[src/rtl/multi_edge_tracer.sv]
// multi_edge_tracer: per-channel synchroniser, debouncer and edge-pulse
// generator with sticky event flags and a registered any-pulse summary.
module multi_edge_tracer #(
    parameter int CHANNELS        = 4,
    parameter int SYNC_STAGES     = 2,
    parameter int DEBOUNCE_CYCLES = 4
) (
    input  logic                  clk,
    input  logic                  rst_n,
    input  logic [CHANNELS-1:0]   noisy_in,
    input  logic [2*CHANNELS-1:0] edge_sel,
    input  logic                  en,
    input  logic [CHANNELS-1:0]   clr_sticky,
    output logic [CHANNELS-1:0]   level_out,
    output logic [CHANNELS-1:0]   pulse_out,
    output logic [CHANNELS-1:0]   sticky_out,
    output logic                  any_pulse
);

    // Counter width is derived so it always holds DEBOUNCE_CYCLES-1.
    localparam int CNT_W = $clog2(DEBOUNCE_CYCLES + 1);
    localparam logic [CNT_W-1:0] CNT_LAST = CNT_W'(DEBOUNCE_CYCLES - 1);

    logic [CHANNELS-1:0] sync_chain [SYNC_STAGES];
    logic [CHANNELS-1:0] sync_q;
    logic [CNT_W-1:0]    cnt [CHANNELS];
    logic [CHANNELS-1:0] accept;
    logic [CHANNELS-1:0] qualify;

    assign sync_q = sync_chain[SYNC_STAGES-1];

    // Plain flop chain per channel; nothing sits between stages.
    always_ff @(posedge clk or negedge rst_n) begin
        if (!rst_n) begin
            for (int s = 0; s < SYNC_STAGES; s++) begin
                sync_chain[s] <= '0;
            end
        end else begin
            sync_chain[0] <= noisy_in;
            for (int s = 1; s < SYNC_STAGES; s++) begin
                sync_chain[s] <= sync_chain[s-1];
            end
        end
    end

    // A new level is accepted once it has differed for DEBOUNCE_CYCLES samples;
    // the new level itself tells rise (1) from fall (0) for mode matching.
    always_comb begin
        accept  = '0;
        qualify = '0;
        for (int i = 0; i < CHANNELS; i++) begin
            accept[i]  = (sync_q[i] != level_out[i]) && (cnt[i] == CNT_LAST);
            qualify[i] = accept[i] && en &&
                         (sync_q[i] ? edge_sel[2*i] : edge_sel[2*i+1]);
        end
    end

    // Stability counters restart whenever the sample agrees or a level is taken.
    always_ff @(posedge clk or negedge rst_n) begin
        if (!rst_n) begin
            for (int i = 0; i < CHANNELS; i++) begin
                cnt[i] <= '0;
            end
        end else begin
            for (int i = 0; i < CHANNELS; i++) begin
                if ((sync_q[i] == level_out[i]) || accept[i]) begin
                    cnt[i] <= '0;
                end else begin
                    cnt[i] <= cnt[i] + 1'b1;
                end
            end
        end
    end

    // Level, pulse and sticky all update on the accepting edge; set beats clear.
    always_ff @(posedge clk or negedge rst_n) begin
        if (!rst_n) begin
            level_out  <= '0;
            pulse_out  <= '0;
            sticky_out <= '0;
        end else begin
            level_out  <= level_out ^ accept;
            pulse_out  <= qualify;
            sticky_out <= qualify | (sticky_out & ~clr_sticky);
        end
    end

    // Summary flag trails pulse_out by one cycle.
    always_ff @(posedge clk or negedge rst_n) begin
        if (!rst_n) begin
            any_pulse <= 1'b0;
        end else begin
            any_pulse <= |pulse_out;
        end
    end

endmodule

[config.mk]
export PLATFORM = asap7
export DESIGN_NAME = multi_edge_tracer
export DESIGN_NICKNAME = d
export VERILOG_FILES = /design/src/rtl/multi_edge_tracer.sv
export SDC_FILE = /design/constraint.sdc
export NUM_CORES = 1
export LEC_CHECK = 0
export BUFFER_PORTS_ARGS = -buffer_cell BUFx2_ASAP7_75t_R
export CORE_ASPECT_RATIO = 0.9
export CORE_MARGIN = 1.5
export CORE_UTILIZATION = 35
export CORNER = BC
export DETAILED_ROUTE_END_ITERATION = 10
export GPL_ROUTABILITY_DRIVEN = 1
export SLEW_MARGIN = 10
export SYNTH_ARGS = -nofsm -noshare
export SYNTH_HDL_FRONTEND = slang
export SYNTH_SLANG_ARGS = --single-unit
[constraint.sdc]
# times in ps, capacitances in fF
create_clock -name clk -period 148 [get_ports clk]
set_input_delay 14.8 -clock clk [delete_from_list [all_inputs] [get_ports clk]]
set_output_delay 14.8 -clock clk [all_outputs]
set_load 0.5 [all_outputs]
==> results of run 1 <==
power by group through the flow:
stage	logic, mW	registers, mW	clock network (mW)
after floorplan	0.268	0.442	0
after global placement	0.332	0.447	0
after detailed placement	0.336	0.449	0
after CTS	0.356	0.441	0.222
after global routing	0.431	0.434	0.232
final	0.412	0.429	0.218
worst max-delay path: stages (launching register included):
cell	delay, ps
DFFASRHQNx1	57
INVx1	17
BUFx2	16
worst min-delay path by stage:
stage	start	to	slack, ps	cells after the start
floorplan	rst_n	any_pulse	-2	0
global placement	noisy_in[0]	sync_chain[4]	16	1
detailed placement	noisy_in[1]	sync_chain[5]	16	1
CTS	edge_sel[1]	pulse_out[0]	0.1	4
global route	edge_sel[5]	pulse_out[2]	2	4
finish	rst_n	level_out[2]	2	2
area by class of cell:
cell class | count | area (µm²)
clock buffers | 6 | 0.598
tie cells | 33 | 1.44
flip-flops and latches | 33 | 12.5
clock inverters | 2 | 0.146
repair buffers | 68 | 5.04
multi-input cells | 57 | 6.75
fillers | 274 | 27.0
well taps | 52 | 1.52
inverters | 26 | 1.14
per-stage QoR:
step,power (mW),cells
after floorplan,0.710,149
after global placement,0.779,232
after detailed placement,0.785,232
after CTS,1.02,270
after global routing,1.10,277
final,1.06,277
kinds of logic (layout without fill, tap and decap cells):
family,count (synthesis),after routing
buffers and inverters,26,102
other,1,33
and+or+nand+nor,29,29
AOI/OAI and AO/OA,20,20
DFF,33,33
xor gates and xnor gates,8,8
metal layers:
| layer | vias to the layer above | routed length [µm] | track usage |
|---|---|---|---|
| M6 | 0 | 0 | 0 |
| M2 | 724 | 130 | 0.0792 |
| M3 | 68 | 167 | 0.0773 |
| M4 | 24 | 34 | 0.0200 |
| M7 | - | 0 | 0 |
| M1 | 546 | - | - |
| M5 | 0 | 23 | 0.0217 |
state kept, by name (all words and copies together), names as in the netlist:
name	flops
level_out	4
pulse_out	4
sync_chain	4
cnt	12
any_pulse	1
sticky_out	4
sync_q	4
what timing repair did:
action | CTS | global route
endpoints found under the hold margin | 45 | 1
hold buffers | 30 | 1
gates resized for setup | 0 | 0
endpoints found under the setup margin | 0 | 3
setup buffers | 0 | 6
cells in the final DEF (no fill, tap or decap), drive strengths merged, types with 8 or more instances in the layout:
cell type	count
AND2	12
INV	28
DFFASRHQN	33
AOI21	8
XOR2	8
BUF	74
TIEHI	33
NAND2	8
==> metrics.cfg, run 1 <==
[run_status]
status=complete, no violations

[critical_path]
critPathCaptureType=output pin
reg2reg_depth=4
endpoint=level_out[0]
startpoint_type=flop
cp_max_fo=4
cp.arrival_ps=128
crit_path_start=level_out[0]
regToRegEndpoint=sticky_out[1]
rrSetupSlack_ps=14
crit_required_ps=133
r2r_start=cnt[6]
critPathKind=reg -> out

[finish]
fin_area_um2=29.1
finalCoreUtilization=0.519
drive_gt1_frac=0.462
layout.nets=243
diodes=0
area_growth_pct=42.6

[synthesis]
synth_comb_area_leader=simple AND/OR/NAND/NOR gates
synth_area_leader_cell=DFFASRHQNx1
synthXorXnorAreaFrac=0.0628
ys_types=14
yosys.area_share.adder=0
ys_ff_latch=33
yosys-top-cells-area=DFFASRHQNx1 (61%), XOR2x2 (6.3%), INVx1 (5.6%), AOI21x1 (4.6%), AND2x2 (3.4%)
synth_top_area_share=0.612
synth.most_common_cell=DFFASRHQNx1
ys_seq_area_frac=0.612
synth-compound-area-share=0.120
syn_area_um2=20.4
synth.avg_cell_area_um2=0.175
synthSimpleGateAreaFrac=0.148
postSynthCellCount=117
ys.flop_type=DFFASRHQNx1
synth_common_cells=DFFASRHQNx1 (33), INVx1 (26)
yosys_warnings=1
async_flop_share=1.00

[floorplanning]
ios=32
dieHeight_um=10.3
dieWidth_um=11.1
row_count=26
core_area_um2=56.1
dieArea_um2=113
start_util=0.364

[routing]
wl_per_cell_um=1.28
ant_nets=0
drc=0
dr.pass1.iters=2
vias=1362
first_iter_violations=19
via_per_inst=4.92
finalWirelength_um=355

[clock_tree]
clockBufferDepth=2
cts_root_buf=BUFx2
path_clk_slew_ps=24
clock_latency_ps=38
htree_levels=2
clock_sinks=33
cts_tree=built
cts_buffers=5

[place]
port_buffers=31
dp_slack_ps=27.6
gp_congestion=0.539
placedInstanceArea_um2=25.6
dp_hpwl_um=259

[power_and_ir_drop]
p_int_uw=697
power.share.clock=0.206
p_switching_uw=362
ir_worst_vdd_mv=7.24
seqPwrFrac=0.405
p_per_area_mw_per_mm2=36300
netSwitchingFraction=0.342
power.leakage_nw=13.2
p_comb_frac=0.389

[global_route]
grt_max_degree=34
overflow=0
first_global_vias=1346
grt_pass1_wl_um=570
gr-usage-all-layers=0.0402

[timing]
skew_ps=3.43
fin_crit_ps=142
fmax_mhz=7020
rsz0062_at_grt=no
slew_headroom=0.659
hold_viol_final=0
tns_ps=0
timing.hold.ws_ps=1.61
fin_ws_ps=5.51
finalSetupViolCount=0
drv_slew=0
period_share=0.963
tightest_slew_ps=109

[run]
drv_cap=0

[min_path]
hold_class=in -> async

Note: power is estimated with default switching activity, not from simulation.
==> run 2, diff against run 1 <==
ABC_AREA = 1   (was not set)
==> run 2 against run 1 <==
Effect of this change:
- synthesized area is 4.2% higher
- cell count unchanged
- combinational power shrank 21%
- routed wire length down 3.4%
==> metrics.cfg, run 2 <==
[finish]
final_common_cell=BUFx2  ; unchanged
diodes=0  ; unchanged
final_cell_mix=BUFx2 (59), DFFASRHQNx1 (33), TIEHIx1 (33)  ; was BUFx2 (67), DFFASRHQNx1 (33), TIEHIx1 (33)
regMostFlops=cnt  ; unchanged
fin_area_um2=28.7  ; was 29.1 µm²
area_growth_pct=34.7  ; was 42.6%
drive_gt1_frac=0.391  ; was 0.462
finalCoreUtilization=0.498  ; was 0.519
layout.nets=243  ; unchanged
largest_reg_flops=12  ; unchanged

[global_route]
overflow=0  ; unchanged
grt_max_degree=34  ; unchanged
grt_pass1_wl_um=567  ; was 570 µm
gr-usage-all-layers=0.0383  ; was 0.0402
first_global_vias=1345  ; was 1,346

[synthesis]
synth_comb_area_leader=simple AND/OR/NAND/NOR gates  ; unchanged
synthXorXnorAreaFrac=0.0329  ; was 0.0628
synth_common_cells=DFFASRHQNx1 (33), INVx1 (29), NOR2x1 (18)  ; was DFFASRHQNx1 (33), INVx1 (26)
synthSimpleGateAreaFrac=0.271  ; was 0.148
ys.flop_type=DFFASRHQNx1  ; unchanged
yosys.area_share.adder=0  ; unchanged
ys_seq_area_frac=0.587  ; was 0.612
postSynthCellCount=133  ; was 117
yosys-top-cells-area=DFFASRHQNx1 (59%), NOR2x1 (7.4%), INVx1 (6.0%), OAI21x1 (4.4%), AND3x2 (4.3%)  ; was DFFASRHQNx1 (61%), XOR2x2 (6.3%), INVx1 (5.6%), AOI21x1 (4.6%), AND2x2 (3.4%)
ys_ff_latch=33  ; unchanged
syn_area_um2=21.3  ; was 20.4 µm²
synth-compound-area-share=0.0438  ; was 0.120
yosys_warnings=1  ; unchanged
synth.avg_cell_area_um2=0.160  ; was 0.175 µm²
synth.most_common_cell=DFFASRHQNx1  ; unchanged
synth_area_leader_cell=DFFASRHQNx1  ; unchanged
ys_types=16  ; was 14
synth_top_area_share=0.587  ; was 0.612
async_flop_share=1.00  ; unchanged

[clock_tree]
path_clk_slew_ps=23  ; was 24 ps
clock_sinks=33  ; unchanged
clock_latency_ps=37  ; was 38 ps
ctsResizeCount=0  ; unchanged
cts_tree=built  ; unchanged
ctsHoldBuffers=22  ; was 30
cts_root_buf=BUFx2  ; unchanged
htree_levels=2  ; unchanged
clockBufferDepth=2  ; unchanged
cts_buffers=5  ; unchanged
postCtsSetupRepairBufs=0  ; unchanged

[routing]
dr.pass1.iters=2  ; unchanged
wl_m3_um=153  ; was 167 µm
wl_m2_um=141  ; was 130 µm
routed-wl-m4_um=21  ; was 34 µm
via_per_inst=4.88  ; was 4.92
wl_per_cell_um=1.24  ; was 1.28 µm
drc=0  ; unchanged
ant_nets=0  ; unchanged
vias=1352  ; was 1,362
finalWirelength_um=343  ; was 355 µm
first_iter_violations=11  ; was 19

[timing]
tns_ps=0  ; unchanged
skew_ps=3.14  ; was 3.43 ps
finalSetupViolCount=0  ; unchanged
drv_slew=0  ; unchanged
period_share=0.899  ; was 0.963
fin_crit_ps=133  ; was 142 ps
hold_viol_final=0  ; unchanged
rsz0062_at_grt=no  ; unchanged
fin_ws_ps=14.9  ; was 5.51 ps
fmax_mhz=7510  ; was 7020 MHz
slew_headroom=0.669  ; was 0.659
tightest_slew_ps=106  ; was 109 ps

[power_and_ir_drop]
seqPwrFrac=0.449  ; was 0.405
p_int_uw=604  ; was 697 µW
p_total_uw=957  ; was 1.06 mW
netSwitchingFraction=0.369  ; was 0.342
p_per_area_mw_per_mm2=33400  ; was 36,300 mW/mm²
p_switching_uw=353  ; was 362 µW
ir_worst_vdd_mv=5.70  ; was 7.24 mV
power.leakage_nw=12.9  ; was 13.2 nW
p_comb_frac=0.340  ; was 0.389
power.share.clock=0.211  ; was 0.206

[critical_path]
reg2reg_depth=4  ; unchanged
crit_path_top_delay_cell=DFFASRHQNx1  ; unchanged
critPathKind=reg -> out  ; unchanged
r2r_start=sync_q[3]  ; was cnt[6]
startpoint_type=flop  ; unchanged
slowest_delay_ps=51  ; was 57 ps
critPathCaptureType=output pin  ; unchanged
crit_path_start=level_out[1]  ; was level_out[0]
cp_max_fo=2  ; was 4
cp.arrival_ps=118  ; was 128 ps
crit_path_cell_trace=INVx1 -> BUFx2  ; unchanged
crit_required_ps=133  ; about the same

[place]
gp_congestion=0.497  ; was 0.539
dp_hpwl_um=257  ; was 259 µm
placedInstanceArea_um2=26.4  ; was 25.6 µm²
port_buffers=31  ; unchanged
dp_slack_ps=28.6  ; was 27.6 ps

[floorplanning]
row_count=26  ; unchanged
start_util=0.370  ; was 0.364
dieWidth_um=11.2  ; was 11.1 µm
ios=32  ; unchanged
core_area_um2=57.6  ; was 56.1 µm²
dieArea_um2=117  ; was 113 µm²
dieHeight_um=10.4  ; was 10.3 µm

[run]
drv_cap=0  ; unchanged

[run_status]
status=complete, no violations  ; unchanged

[min_path]
hold_class=in -> async  ; unchanged

[run 2: logic make-up after synthesis]
family / after synthesis
compound gates: 8
xor+xnor: 4
buf+inv: 30
flops: 33
other cells: 1
simple gates: 57
[run 2: routing by layer]
metal,up-vias,global-route usage,share of wire
M7,-,0,0
M6,0,0,0
M5,0,0.0214,0.076
M4,24,0.0160,0.061
M3,58,0.0695,0.45
M2,734,0.0825,0.41
M1,536,-,-
[run 2: critical path, delay by kind of cell, from the launching register on]
family / cells / cell delay [ps]
buf+inv: 2 / 29
flops: 1 / 51
[run 2: path summary, 6_finish.rpt]
path / endpoint / slack (ps)
setup / recovery: level_out[1] / 15
hold / removal: cnt[2] / 4
setup reg to reg: sticky_out[3] / 17
hold reg to reg: sync_q[2] / 31
max in group asynchronous: cnt[10] / 121
min in group clk: pulse_out[1] / 6
[run 2: final cells by class]
class                           instances  area, µm²
Fill cell                             323       28.9
Sequential cell                        33       12.5
Multi-Input combinational cell         69       7.41
Timing Repair Buffer                   53       3.86
Tap cell                               52       1.52
Tie cell                               33       1.44
Inverter                               29       1.27
Clock buffer                            7      0.612
Clock inverter                          1     0.0729
[run 2: power groups by stage]
stage | Sequential [mW] | Clock (mW) | Combinational (mW)
3_5_place_dp | 0.437 | 0 | 0.315
3_3_place_gp | 0.438 | 0 | 0.313
5_1_grt | 0.435 | 0.216 | 0.343
2_1_floorplan | 0.431 | 0 | 0.252
6_report | 0.429 | 0.202 | 0.326
4_1_cts | 0.430 | 0.208 | 0.328
[run 2: metrics by stage]
stage	cells	hold slack (ps)
after CTS	277	5.37
after floorplan	165	-2.10
after detailed placement	247	15.9
after global placement	247	15.9
final	277	3.70
after global routing	277	5.41
==> run 3, diff against run 2 <==
CORE_MARGIN = not set   (was 1.5)
==> run 3 against run 2 <==
Effect of this change:
- routed wire length shrank 8.2%
- setup slack gained 0.32 ps
- first-iteration DRC count grew 9.1%
- cell area grew 1.1%
- combinational power is essentially flat
- non-clock buffer count is the same
- via count shrank 5.3%
- clock skew grew 0.16 ps
- maximum frequency grew 0.24%
- clock-buffer cell count grew 1
- critical path depth is the same
- critical endpoint is now level_out[3]
- largest cell class unchanged
- highest routed layer unchanged
==> metrics.cfg, run 3 (synthesis gave the netlist of run 2 again) <==
[run_status]
status=complete, no violations  ; unchanged

[global_route]
first_global_vias=1273  ; was 1,345
overflow=0  ; unchanged
gr-usage-all-layers=0.0443  ; was 0.0383
grt_pass1_wl_um=514  ; was 567 µm
grt_max_degree=34  ; unchanged

[place]
port_buffers=31  ; unchanged
numPlacedInstances=249  ; was 247
gp_congestion=0.539  ; was 0.497
dp_hpwl_um=244  ; was 257 µm

[clock_tree]
cts_root_buf=BUFx2  ; unchanged
postCtsSetupRepairBufs=0  ; unchanged
cts_tree=built  ; unchanged
path_clk_slew_ps=24  ; was 23 ps
htree_levels=2  ; unchanged
cts_buffers=5  ; unchanged
ctsResizeCount=0  ; unchanged
clock_sinks=33  ; unchanged
clockBufferDepth=2  ; unchanged
clock_latency_ps=37  ; about the same
ctsHoldBuffers=22  ; unchanged

[routing]
via_per_inst=4.59  ; was 4.88
drc=0  ; unchanged
wl_per_cell_um=1.13  ; was 1.24 µm
first_iter_violations=12  ; was 11
dr.pass1.iters=2  ; unchanged
finalWirelength_um=315  ; was 343 µm
vias=1280  ; was 1,352
ant_nets=0  ; unchanged

[floorplanning]
dieHeight_um=9.40  ; was 10.4 µm
ios=32  ; unchanged
dieArea_um2=96.1  ; was 117 µm²
dieWidth_um=10.2  ; was 11.2 µm
row_count=27  ; was 26
core_area_um2=59.4  ; was 57.6 µm²
start_util=0.358  ; was 0.370

[timing]
skew_ps=3.30  ; was 3.14 ps
slew_headroom=0.664  ; was 0.669
tns_ps=0  ; unchanged
timing.hold.ws_ps=0.716  ; was 3.70 ps
period_share=0.897  ; was 0.899
fin_crit_ps=133  ; about the same
hold_viol_final=0  ; unchanged
tightest_slew_ps=107  ; was 106 ps
fmax_mhz=7530  ; was 7510 MHz
finalSetupViolCount=0  ; unchanged
drv_slew=0  ; unchanged
rsz0062_at_grt=no  ; unchanged

[finish]
n_fill_cell=344  ; was 323
diodes=0  ; unchanged
drive_gt1_frac=0.391  ; unchanged
regMostFlops=cnt  ; unchanged
largest_reg_flops=12  ; unchanged
final_common_cell=BUFx2  ; unchanged
area_growth_pct=36.2  ; was 34.7%
final_cell_mix=BUFx2 (58), DFFASRHQNx1 (33), TIEHIx1 (33)  ; was BUFx2 (59), DFFASRHQNx1 (33), TIEHIx1 (33)
layout.nets=243  ; unchanged
stdcell_count=279  ; was 277

[critical_path]
critPathCaptureType=output pin  ; unchanged
critPathKind=reg -> out  ; unchanged
crit_buf_inv=2  ; unchanged
slowest_delay_ps=51  ; about the same
crit_required_ps=133  ; about the same
crit_path_cell_trace=INVx1 -> BUFx2  ; unchanged
critical-path-top-delay-family=flip-flops  ; unchanged
cp_max_fo=2  ; unchanged
cp.arrival_ps=118  ; about the same
startpoint_type=flop  ; unchanged
crit_path_top_delay_cell=DFFASRHQNx1  ; unchanged

[power_and_ir_drop]
ir_worst_vdd_mv=5.93  ; was 5.70 mV
p_per_area_mw_per_mm2=35000  ; was 33,400 mW/mm²
power.leakage_nw=13.2  ; was 12.9 nW

[min_path]
hold_class=in -> async  ; unchanged

[run]
drv_cap=0  ; unchanged

## run 3: layer usage
metal,GRT usage,wire (µm),up-vias,part of all wire
M1,-,-,537,-
M2,0.0856,119,665,0.38
M3,0.0857,146,57,0.46
M4,0.0262,30,21,0.095
M5,0.0209,18,0,0.057
M6,0,0,0,0
M7,0,0,-,0
## run 3: metrics by stage
| stage | util | cell area, µm² | setup slack, ps | total power [mW] |
|---|---|---|---|---|
| 2_1_floorplan | - | 22.7 | 32.4 | 0.684 |
| 3_3_place_gp | 0.445 | 26.5 | 30.6 | 0.750 |
| 3_5_place_dp | 0.445 | 26.5 | 28.8 | 0.752 |
| 4_1_cts | 0.488 | 29.0 | 14.0 | 1.03 |
| 5_1_grt | 0.488 | 29.0 | 9.82 | 1.05 |
| 6_report | 0.488 | 29.0 | 15.2 | 1.02 |
## run 3: report_power, final
part	leakage, nW	total [mW]	internal (mW)	switching, mW
Sequential	3.63	0.429	0.350	0.0793
Clock	0.750	0.263	0.151	0.111
Combinational	8.81	0.325	0.166	0.158
Total	13.2	1.02	0.667	0.349
## run 3: final cells by class
class                   instances  area (µm²)  area share
flip-flops and latches         33        12.5       0.431
multi-input cells              69        7.41       0.255
repair buffers                 53        3.86       0.133
well taps                      54        1.57      0.0543
tie cells                      33        1.44      0.0497
inverters                      29        1.27      0.0437
clock buffers                   8       0.948      0.0327
## run 3: final timing paths
check	startpoint	to	slack, ps	cells after the start
worst max-delay path	level_out[3]	level_out[3]	15	2
worst min-delay path	rst_n	level_out[1]	0.7	2
worst max register to register	sync_q[2]	sticky_out[2]	16	4
worst min register to register	sync_chain[6]	sync_q[2]	31	1
max in group asynchronous	rst_n	sync_q[2]	121	2
min in group clk	edge_sel[0]	pulse_out[0]	7	5
